<file path="src/rtl/m65c02_lst_seq.sv">
// Source-select transfer sequencer: latches one W-bit source, presents it on Out,
// then streams it out as one or two byte beats on a DO/DV/Ack handshake.
module m65c02_lst_seq #(
   parameter int W    = 16,
   parameter int NSRC = 8,
   parameter int SW   = 3
) (
   input  logic              Clk,
   input  logic              Rst,
   input  logic              En,
   input  logic [SW-1:0]     OSel,
   input  logic              Siz,
   input  logic [NSRC*W-1:0] Src,
   input  logic              Ack,
   output logic [W-1:0]      Out,
   output logic              Val,
   output logic [7:0]        DO,
   output logic              DV,
   output logic              Last,
   output logic              Rdy
);

   typedef enum logic [1:0] {IDLE, LO, HI} state_t;

   // High-byte offset; collapses to 0 in an 8-bit build where HI is unreachable.
   localparam int HB = (W > 8) ? 8 : 0;

   state_t         state;
   logic           siz_in, siz_q;
   logic [W-1:0]   raw, cap;
   logic           unused_slot0;

   assign siz_in       = (W > 8) ? Siz : 1'b0;
   assign unused_slot0 = ^Src[W-1:0];
   assign Rdy          = (state == IDLE);

   // Slot 0 and out-of-range selects fall through to the zero default.
   always_comb begin
      raw = '0;
      for (int k = 1; k < NSRC; k++)
         if (int'(OSel) == k) raw = Src[k*W +: W];
      cap = siz_in ? raw : (raw & W'(8'hFF));
   end

   always_ff @(posedge Clk) begin
      if (Rst) begin
         state <= IDLE;
         Out   <= '0;
         Val   <= 1'b0;
         DO    <= '0;
         DV    <= 1'b0;
         Last  <= 1'b0;
         siz_q <= 1'b0;
      end else begin
         Val <= 1'b0;
         case (state)
            IDLE: if (En) begin
               Out   <= cap;
               Val   <= 1'b1;
               siz_q <= siz_in;
               DO    <= cap[7:0];
               DV    <= 1'b1;
               Last  <= ~siz_in;
               state <= LO;
            end
            LO: if (Ack) begin
               if (siz_q) begin
                  DO    <= Out[HB +: 8];
                  Last  <= 1'b1;
                  state <= HI;
               end else begin
                  DV    <= 1'b0;
                  Last  <= 1'b0;
                  state <= IDLE;
               end
            end
            HI: if (Ack) begin
               DV    <= 1'b0;
               Last  <= 1'b0;
               state <= IDLE;
            end
            default: state <= IDLE;
         endcase
      end
   end

endmodule

</file>
<file path="config.mk">
export PLATFORM = asap7
export DESIGN_NAME = m65c02_lst_seq
export DESIGN_NICKNAME = d
export VERILOG_FILES = /design/src/rtl/m65c02_lst_seq.sv
export SDC_FILE = /design/constraint.sdc
export NUM_CORES = 1
export LEC_CHECK = 0
export ABC_AREA = 1
export BUFFER_PORTS_ARGS = -buffer_cell BUFx2_ASAP7_75t_R
export CORE_UTILIZATION = 50
export CORNER = BC
export CTS_CLUSTER_DIAMETER = 50
export DETAILED_ROUTE_END_ITERATION = 8
export PLACE_DENSITY = 0.9
export SLEW_MARGIN = 20
export SYNTH_ARGS = -nofsm -noshare
export SYNTH_HDL_FRONTEND = slang
export SYNTH_SLANG_ARGS = --single-unit
</file>
<file path="constraint.sdc">
# times in ps, capacitances in fF
create_clock -name Clk -period 190 [get_ports Clk]
set_clock_uncertainty 10 [all_clocks]
set_input_delay 9.5 -clock Clk [delete_from_list [all_inputs] [get_ports Clk]]
set_output_delay 9.5 -clock Clk [all_outputs]
set_load 5 [all_outputs]
</file>
=== Word-level counts from Yosys, hierarchy flattened ===
Index checks and enable logic that the tools add are counted.

* Word-level logic and storage cells: 59
* Bits in registers: 30

* Reduce and logical (&&, ||, !) cells: 9
* Bitwise operators: 2
* Equality and inequality tests: 14
* Mux-type cells: 27

{| class="wikitable"
|+ Operator list
! cell !! number
|-
| 16-bit two-way mux || 8
|-
| 8-bit two-way mux || 3
|-
| 8-bit case mux with 2 select lines || 1
|-
| 3-bit == test, second input constant || 4
|-
| 2-bit != test, second input constant || 5
|-
| 1-bit two-way mux || 8
|-
| 2-bit two-way mux || 4
|-
| 4-bit AND reduction || 2
|-
| 3-bit by 2-bit == test with 1-bit output, second input constant || 2
|-
| 1-bit case mux with 3 select lines || 2
|-
| 2-bit case mux with 3 select lines || 1
|-
| 5-bit AND reduction || 1
|-
| 3-bit by 1-bit == test with 1-bit output, second input constant || 1
|-
| 3-bit AND reduction || 1
|-
| 3-bit nonzero test || 1
|-
| 2-bit by 1-bit == test with 1-bit output, second input constant || 1
|-
| 2-bit == test, second input constant || 1
|-
| 2-bit zero test || 1
|-
| 1-bit NOT || 2
|-
| 2-bit AND reduction || 1
|-
| 2-bit nonzero test || 1
|-
| 2-bit OR reduction || 1
|}

=== Logic depth before layout (Yosys ltp) ===
Gate-level depths: netlist (run 1).

* Depth in word-level cells: 11
* Gate-level depth with buffers: 9
* Depth with buffers taken out: 7

=== Least setup slack after synthesis (run 1) ===
OpenSTA, ideal clock, no wires.

* Kind: reg2reg
* Start: register state[1]
* End: register Out[4]
* Period minus slack after synthesis: 181.3 ps
* Setup slack: 8.7 ps
* Arrival: 156.0 ps
* Library setup time: 15.3 ps
* Cell stages (with the launch flop): 8
* Cell sequence: DFFHQNx1 -> BUFx4f -> AND2x2 -> NAND2x1 -> BUFx3 -> BUFx4f -> AO21x1 -> AOI21x1

* Word-level cells in the longest chain between the ends: 2

{| class="wikitable"
|+ Ends and longest elaborated chain
! what !! line !! source
|-
| start, declared || 28 || <nowiki>state_t state;</nowiki>
|-
| start signal, assigned || 47 || <nowiki>state <= IDLE;</nowiki>
|-
| start signal, assigned || 64 || <nowiki>state <= LO;</nowiki>
|-
| start signal, assigned || 70 || <nowiki>state <= HI;</nowiki>
|-
| 2-bit zero test || -- ||
|-
| net Rdy || 20 || <nowiki>output logic Rdy</nowiki>
|-
| 2-bit AND reduction (no source line) || -- ||
|-
| end signal, assigned || 58 || <nowiki>Out <= cap;</nowiki>
|-
| end, declared || 15 || <nowiki>output logic [W-1:0] Out,</nowiki>
|}

The timed path passes the listed nets, and every way through them passes these cells.
A chain may end at the register's enable or synchronous reset.

=== Worst setup path after layout (run 1) ===
* Start: register state[0]
* End: register Out[8]

* Word-level cells in the longest chain between the ends: 2

{| class="wikitable"
|+ Ends and longest elaborated chain
! what !! line !! source
|-
| 2-bit zero test || 56 || <nowiki>case (state)</nowiki>
|-
| 2-bit AND reduction (no source line) || -- ||
|}

Every way passes these cells.

==> results of run 1 <==
==> how the worst max path moves through the flow <==
| stage | start | to | slack (ps) | cells past startpoint |
|---|---|---|---|---|
| 4_1_cts | state[1] | Out[13] | 5 | 6 |
| 3_5_place_dp | OSel[2] | Out[12] | 8 | 8 |
| 5_1_grt | state[0] | Out[9] | 0.9 | 6 |
| 3_3_place_gp | OSel[2] | Out[10] | 12 | 8 |
| 6_report | state[0] | Out[8] | 8 | 6 |
| 2_1_floorplan | state[1] | Out[4] | 9 | 7 |
==> power by group through the flow <==
| stage | clock (uW) | combinational (uW) | sequential [uW] |
|---|---|---|---|
| after global placement | 0 | 355 | 280 |
| after detailed placement | 0 | 359 | 281 |
| after global routing | 178 | 396 | 273 |
| after floorplan | 0 | 257 | 280 |
| final | 172 | 380 | 272 |
| after CTS | 172 | 380 | 272 |
==> sequential cells by signal, summed over array words and instances (netlist names) <==
name,count
Out,16
Last,1
siz_q,1
DV,1
Val,1
state,2
DO,8
==> stage by stage <==
step / area, sq um / util / setup WS (ps)
global placement: 61.5 / 0.644 / 12.1
global route: 65.5 / 0.685 / 0.943
CTS: 65.4 / 0.685 / 5.04
detailed placement: 61.5 / 0.644 / 7.96
finish: 65.5 / 0.685 / 8.15
floorplan: 49.0 / - / 8.73
==> tightest hold or removal path, cell delays in order <==
cell and delay [ps]:
BUFx2 11, NAND3x1 12, NAND3x1 9, OAI21x1 11
AOI21x1 7
==> Yosys cell counts (4+ instances only) <==
cell / n / area [sq um]
DFFHQNx1: 30 / 8.75
OA21x2: 11 / 1.12
BUFx2: 6 / 0.437
INVx1: 95 / 4.16
AO21x1: 10 / 0.875
BUFx4f: 4 / 0.467
NOR3x1: 32 / 5.13
NAND2x1: 46 / 4.02
AOI21x1: 25 / 2.92
NOR2x1: 78 / 6.82
OAI21x1: 25 / 2.92
BUFx3: 7 / 0.612
NAND3x1: 48 / 7.70
BUFx6f: 5 / 0.729
==> layout make-up <==
type                       count  area, sq um
timing repair buffer         208         15.8
fill                         463         30.1
clock buffer                   8        0.787
tap                           72         2.10
sequential                    30         8.76
multi-input combinational    292         33.6
inverter                      98         4.37
==> cell families after synthesis <==
family,share of synthesized area
buffers and inverters,0.135
AND/OR/NAND/NOR,0.514
flip-flops,0.179
XOR/XNOR,0.00327
AO/OA/AOI/OAI,0.169
==> per-layer routing <==
metal	global-route usage	vias to the layer above
M2	0.205	2028
M7	0.00292	-
M3	0.233	253
M5	0.0285	2
M6	0.000459	2
M4	0.0515	74
M1	-	1754
==> timing repair <==
| item | 4_1_cts | 5_1_grt |
|---|---|---|
| endpoints found under the setup margin | 0 | 6 |
| endpoints found under the hold margin | 23 | 0 |
| gates resized for setup | 0 | 1 |
| hold buffers | 43 | 0 |
==> flow_metrics.env, run 1 <==
export IMPL_switching_power_uw=314
export IMPL_drive_gt1_frac=0.381
export IMPL_dieHeight_microns=11.9
export IMPL_outcome="finished, final reports clean"
export IMPL_grt_ovfl_total=0
export IMPL_synthArstFlopShare=0
export IMPL_grt_pass1_vias=4307
export IMPL_cts_setup_buffers=0
export IMPL_dp_hpwl_microns=1020
export IMPL_antenna_cells=0
export IMPL_m4_length_microns=151
export IMPL_tritoncts="done"
export IMPL_drv_slew=0
export IMPL_criticalPathCategory="reg2reg"
export IMPL_cpPeakStageDelay_ps=52
export IMPL_p_int_uw=510
export IMPL_maxCapViolCount=0
export IMPL_finalSetupViolCount=0
export IMPL_hold_path_startpoint="Src[38]"
export IMPL_rsz0062_at_grt="false"
export IMPL_max_freq_ghz=5.50
export IMPL_wl_m2_microns=399
export IMPL_synth_ff_type="DFFHQNx1"
export IMPL_crit_chain="AND2x2 -> NAND2x1 -> NOR2x2 -> OAI21x1 -> AOI21x1 -> BUFx2"
export IMPL_pwr_share_seq=0.330
export IMPL_cp_top_family="simple AND/OR/NAND/NOR gates"
export IMPL_m3_length_microns=583
export IMPL_wl_microns=1210
export IMPL_initial_utilization=0.513
export IMPL_rows=36
export IMPL_synth_seq_area_share=0.179
export IMPL_hold_depth=5
export IMPL_r2r_cells=6
export IMPL_final_cell_mix="BUFx2 (196), INVx1 (95), NOR2x1 (78)"
export IMPL_portBuffers=147
export IMPL_synth_cell_types=24
export IMPL_vias=4113
export IMPL_cp_start_kind="register"
export IMPL_synth_cells=442
export IMPL_crit_required_ps=210
export IMPL_ctsLongestPathBuffers=2
export IMPL_yosys_warnings=1
export IMPL_p_leak_uw=0.0373
export IMPL_synth_cell_area_sq_um=49.0
export IMPL_setup_tns_ps=0
export IMPL_worst_pin_slew_ps=105
export IMPL_power_density_nw_per_um2=12600
export IMPL_drc=0
export IMPL_topRoutingLayerUsed="M7"
export IMPL_cts_buffers=5
export IMPL_switching_share=0.381
export IMPL_hp_class="in2reg"
export IMPL_whs_ps=1.02
export IMPL_drt_iter0_drc=49
export IMPL_p_total_uw=824
export IMPL_pwr_share_comb=0.462
export IMPL_core_area_sq_um=95.5
export IMPL_cts_clk_slew_worst_paths_ps=21
export IMPL_syn_avg_cell_area_sq_um=0.111
export IMPL_synthesis_nets=578
export IMPL_die_area_sq_um=142
export IMPL_grt_pass1_wl_microns=1940
export IMPL_relSlewSlack=0.671
export IMPL_critPathMaxFanout=9
export IMPL_via_per_inst=5.81
export IMPL_hold_viol=0
export IMPL_ant_nets=0
export IMPL_mostFrequentLayoutCell="BUFx2"
export IMPL_rrSetupSlack_ps=8
export IMPL_ys_ff_latch=30
export IMPL_ioPinCount=164
export IMPL_end_kind="register"
export IMPL_arrival_ps=202
export IMPL_placed_cells=657
export IMPL_cts_htree_levels=2
export IMPL_ir_drop_uv=5750
export IMPL_globalplace_congestion=0.560
export IMPL_r2r_start="state[0]"
export IMPL_fin_cells=708
export IMPL_r2r_end="Out[8]"
export IMPL_clkLatencyLatePin_ps=36
export IMPL_p_clk_frac=0.208
export IMPL_whs_endpoint="DO[6]"
export IMPL_die_w_microns=11.9
export IMPL_detail_route_wl_per_cell_microns=1.70
export IMPL_grt_max_degree=28
export IMPL_nets=771
export IMPL_area_growth_pct=33.7
export IMPL_cp_num_buf_inv=1
export IMPL_slowest_stage="DFFHQNx1"
export IMPL_first_pass_iters=4
export IMPL_cts_sinks=30
export IMPL_period_share=0.957
export IMPL_cts_root_buf="BUFx2"
export IMPL_min_period_ps=182
export IMPL_grt_total_usage=0.107
Power figures use the tool's default switching activity.
==> run 2: changes to the inputs <==
CORE_ASPECT_RATIO = 1.25   (was unset)
==> flow_metrics.env, run 2 (synthesis results as in run 1) <==
export IMPL_outcome="finished, final reports clean"
export IMPL_placed_cells=668
export IMPL_pwr_share_comb=0.470
export IMPL_switching_share=0.383
export IMPL_regMostFlops="Out"
export IMPL_nets=780
export IMPL_setup_tns_ps=0
export IMPL_final_cell_mix="BUFx2 (198), INVx1 (95), NOR2x1 (78)"
export IMPL_placed_area_sq_um=61.9
export IMPL_portBuffers=147
export IMPL_rsz0062_at_grt="false"
export IMPL_period_share=0.948
export IMPL_drv_slew=0
export IMPL_ant_nets=0
export IMPL_ioPinCount=164
export IMPL_drc=0
export IMPL_switching_power_uw=311
export IMPL_p_leak_uw=0.0375
export IMPL_m2_usage=0.189
export IMPL_initial_utilization=0.515
export IMPL_grtUsagem3=0.241
export IMPL_cpPeakStageDelay_ps=55
export IMPL_antenna_cells=0
export IMPL_grt_pass1_wl_microns=1950
export IMPL_first_pass_iters=4
export IMPL_area_growth_pct=35.1
export IMPL_ir_drop_uv=5440
export IMPL_relSlewSlack=0.674
export IMPL_fin_area_sq_um=66.1
export IMPL_cts_buffers=5
export IMPL_dp_hpwl_microns=1000
export IMPL_dieHeight_microns=13.1
export IMPL_grtUsagem4=0.0365
export IMPL_cts_htree_levels=2
export IMPL_die_w_microns=10.9
export IMPL_critPathMaxFanout=9
export IMPL_p_clk_frac=0.192
export IMPL_grt_max_degree=30
export IMPL_crit_chain="AND2x2 -> NAND2x1 -> NOR2x2 -> OAI21x1 -> AOI21x1 -> BUFx2"
export IMPL_cts_root_buf="BUFx4"
export IMPL_top_usage_layer="M3"
export IMPL_end_kind="register"
export IMPL_mostFrequentLayoutCell="BUFx2"
export IMPL_drt_iter0_drc=73
export IMPL_top_regs="Out x16, DO x8, state x2"
export IMPL_slowest_stage="DFFHQNx2"
export IMPL_finalSetupViolCount=0
export IMPL_cp_start_kind="register"
export IMPL_rows=40
export IMPL_max_freq_ghz=5.55
export IMPL_grt_ovfl_total=0
export IMPL_regArea_sq_um=8.76
export IMPL_clkLatencyLatePin_ps=40
export IMPL_largest_register_ff_count=16
export IMPL_cts_setup_buffers=0
export IMPL_via_per_inst=5.72
export IMPL_crit_required_ps=216
export IMPL_tritoncts="done"
export IMPL_cts_clk_slew_worst_paths_ps=14
export IMPL_p_int_uw=500
export IMPL_wl_microns=1190
export IMPL_criticalPathCategory="reg2reg"
export IMPL_maxCapViolCount=0
export IMPL_drive_gt1_frac=0.388
export IMPL_whs_ps=0.860
export IMPL_fin_cells=724
export IMPL_vias=4142
export IMPL_hp_class="in2reg"
export IMPL_min_period_ps=180
export IMPL_detail_route_wl_per_cell_microns=1.64
export IMPL_core_area_sq_um=95.1
export IMPL_pwr_share_seq=0.338
export IMPL_power_density_nw_per_um2=12300
export IMPL_globalplace_congestion=0.556
export IMPL_cts_sinks=30
export IMPL_arrival_ps=206
export IMPL_die_area_sq_um=142
export IMPL_grt_pass1_vias=4505
export IMPL_worst_pin_slew_ps=104
export IMPL_fill_cells=496
export IMPL_grt_total_usage=0.107
export IMPL_multi_input_area_sq_um=33.6
export IMPL_hold_viol=0
export IMPL_ctsLongestPathBuffers=2
run 2: cell count changes in the layout (fill, tap and decap cells not counted), sizes merged:
cell	change
BUF	+8
run 2: worst max-delay path: cells and delay by family (launching register included):
family / cells / cell delay (ps)
compound gates: 2 / 21
buf+inv: 1 / 15
flops: 1 / 55
simple gates: 3 / 70
run 2: power groups by stage:
stage,clock network (uW),logic (uW),registers [uW]
floorplan,0,257,280
global placement,0,354,281
detailed placement,0,359,282
CTS,154,382,274
global route,161,399,275
finish,156,381,274
run 2: final cells by class:
class,count,share of cell area
Clock buffer,7,0.00992
Inverter,98,0.0661
Multi-Input combinational cell,292,0.508
Sequential cell,30,0.132
Tap cell,80,0.0353
Timing Repair Buffer,217,0.248
run 2: stage by stage:
step	total power [uW]	utilization	setup slack [ps]
5_1_grt	834	0.696	3.62
2_1_floorplan	537	-	8.73
4_1_cts	810	0.696	7.52
6_report	811	0.696	9.87
3_5_place_dp	640	0.651	6.50
3_3_place_gp	635	0.651	9.73
run 2: timing repair:
action,4_1_cts,5_1_grt
setup endpoints to repair,0,4
gates resized for setup,0,1
hold buffers,49,0
endpoints found under the hold margin,28,0
run 2: path summary, 6_finish.rpt:
check / start / endpoint / slack, ps / depth (start not counted)
worst max-delay path: state[1] / Out[10] / 10 / 6
worst max register to register: state[1] / Out[10] / 10 / 6
worst min register to register: DV / DV / 35 / 3
worst min-delay path: Src[34] / DO[2] / 0.9 / 5
run 2: routing by layer:
layer	vias to the layer above	wire, microns
M1	1771	-
M2	2042	369
M3	238	607
M6	0	0
M4	91	103
M5	0	106
M7	-	0
==> run 3: changes to the inputs <==
GPL_TIMING_DRIVEN = 0   (was unset)
clock period = 232 ps   (was 190 ps; I/O delays follow)
==> flow_metrics.env, run 3 (synthesis results as in run 1) <==
export IMPL_p_total_uw=658
export IMPL_end_kind="register"
export IMPL_dp_hpwl_microns=1030
export IMPL_rows=40
export IMPL_wl_microns=1160
export IMPL_grt_max_degree=11
export IMPL_ir_drop_uv=3820
export IMPL_initial_utilization=0.515
export IMPL_switching_power_uw=253
export IMPL_ioPinCount=164
export IMPL_relSlewSlack=0.735
export IMPL_setup_slack_ps=44.9
export IMPL_max_freq_ghz=5.34
export IMPL_area_growth_pct=32.6
export IMPL_dieHeight_microns=13.1
export IMPL_whs_ps=-0.507
export IMPL_grt_total_usage=0.103
export IMPL_drv_slew=0
export IMPL_final_cell_mix="BUFx2 (186), INVx1 (95), NOR2x1 (78)"
export IMPL_largest_register_ff_count=16
export IMPL_portBuffers=144
export IMPL_maxCapViolCount=0
export IMPL_cts_resized=0
export IMPL_cts_buffers=5
export IMPL_detail_route_wl_per_cell_microns=1.65
export IMPL_criticalPathCategory="reg2reg"
export IMPL_power_density_nw_per_um2=10100
export IMPL_arrival_ps=208
export IMPL_die_area_sq_um=142
export IMPL_outcome="complete, but fails checks"
export IMPL_nets=763
export IMPL_p_int_uw=406
export IMPL_period_share=0.807
export IMPL_cts_clk_slew_worst_paths_ps=15
export IMPL_regArea_sq_um=8.75
export IMPL_grt_ovfl_total=0
export IMPL_tritoncts="done"
export IMPL_p_leak_uw=0.0365
export IMPL_setup_tns_ps=0
export IMPL_grt_pass1_wl_microns=1900
export IMPL_ant_nets=0
export IMPL_cp_start_kind="register"
export IMPL_clkLatencyLatePin_ps=40
export IMPL_vias=4078
export IMPL_crit_required_ps=252
export IMPL_p_clk_frac=0.193
export IMPL_mostFrequentLayoutCell="BUFx2"
export IMPL_drc=0
export IMPL_hold_viol=1
export IMPL_antenna_cells=0
export IMPL_min_period_ps=187
export IMPL_cts_sinks=30
export IMPL_fill_cells=495
export IMPL_core_area_sq_um=95.1
export IMPL_cts_htree_levels=2
export IMPL_multi_input_area_sq_um=33.6
export IMPL_grt_pass1_vias=4437
export IMPL_cts_root_buf="BUFx4"
export IMPL_hp_class="in2reg"
export IMPL_switching_share=0.384
export IMPL_globalplace_congestion=0.561
export IMPL_ctsLongestPathBuffers=2
export IMPL_preCtsSetupSlack_ps=46.7
export IMPL_drive_gt1_frac=0.370
export IMPL_finalSetupViolCount=0
export IMPL_critPathMaxFanout=10
export IMPL_pwr_share_seq=0.340
export IMPL_drt_iter0_drc=53
export IMPL_via_per_inst=5.77
export IMPL_top_regs="Out x16, DO x8, state x2"
export IMPL_rsz0062_at_grt="false"
export IMPL_pwr_share_comb=0.467
export IMPL_worst_pin_slew_ps=84.8
export IMPL_die_w_microns=10.9
export IMPL_violations="hold timing"
export IMPL_first_pass_iters=3
export IMPL_regMostFlops="Out"
[run 3: worst paths after layout]
kind / start / endpoint / slack, ps / depth (start not counted)
worst max-delay path: state[0] / DO[5] / 45 / 6
worst min register to register: DV / DV / 35 / 3
worst min-delay path: Src[90] / Out[10] / -0.5 / 5
worst max register to register: state[0] / DO[5] / 45 / 6
[run 3: power groups by stage]
stage	Sequential [uW]	Clock, uW	Combinational (uW)
3_3_place_gp	230	0	290
2_1_floorplan	229	0	211
3_5_place_dp	230	0	294
6_report	224	127	308
5_1_grt	224	133	321
4_1_cts	224	126	308
[run 3: what timing repair did]
item	CTS	global route
hold buffers	34	0
setup buffers	0	0
hold endpoints to repair	23	0
setup endpoints to repair	0	0
[run 3: cell type report]
type                    count  share of cell area
plain buffers              22              0.0346
flip-flops and latches     30               0.135
clock buffers               7              0.0101
well taps                  80              0.0359
multi-input cells         292               0.518
repair buffers            178               0.200
inverters                  98              0.0674
[run 3: metal layers]
layer  track usage  part of all wire  routed length, microns  vias to the layer above
M2           0.181              0.32                     372                     2019
M7               0                 0                       0                        -
M3           0.238              0.52                     606                      233
M6               0                 0                       0                        0
M1               -                 -                       -                     1737
M5          0.0474             0.083                      97                        0
M4          0.0337             0.075                      87                       89
[run 3: critical path, stage by stage (launching register included)]
cell	delay, ps
DFFHQNx1	49
INVx1	16
AND2x2	16
INVx1	15
BUFx2	35
OA21x2	26
AOI21x1	8
[run 3: stage by stage]
stage	util	area [sq um]	hold WS [ps]	std cells
5_1_grt	0.683	64.9	0.948	707
2_1_floorplan	-	49.0	-0.527	442
3_3_place_gp	0.650	61.8	14.7	666
3_5_place_dp	0.650	61.8	14.8	666
4_1_cts	0.683	64.9	0.0200	707
6_report	0.683	64.9	-0.507	707
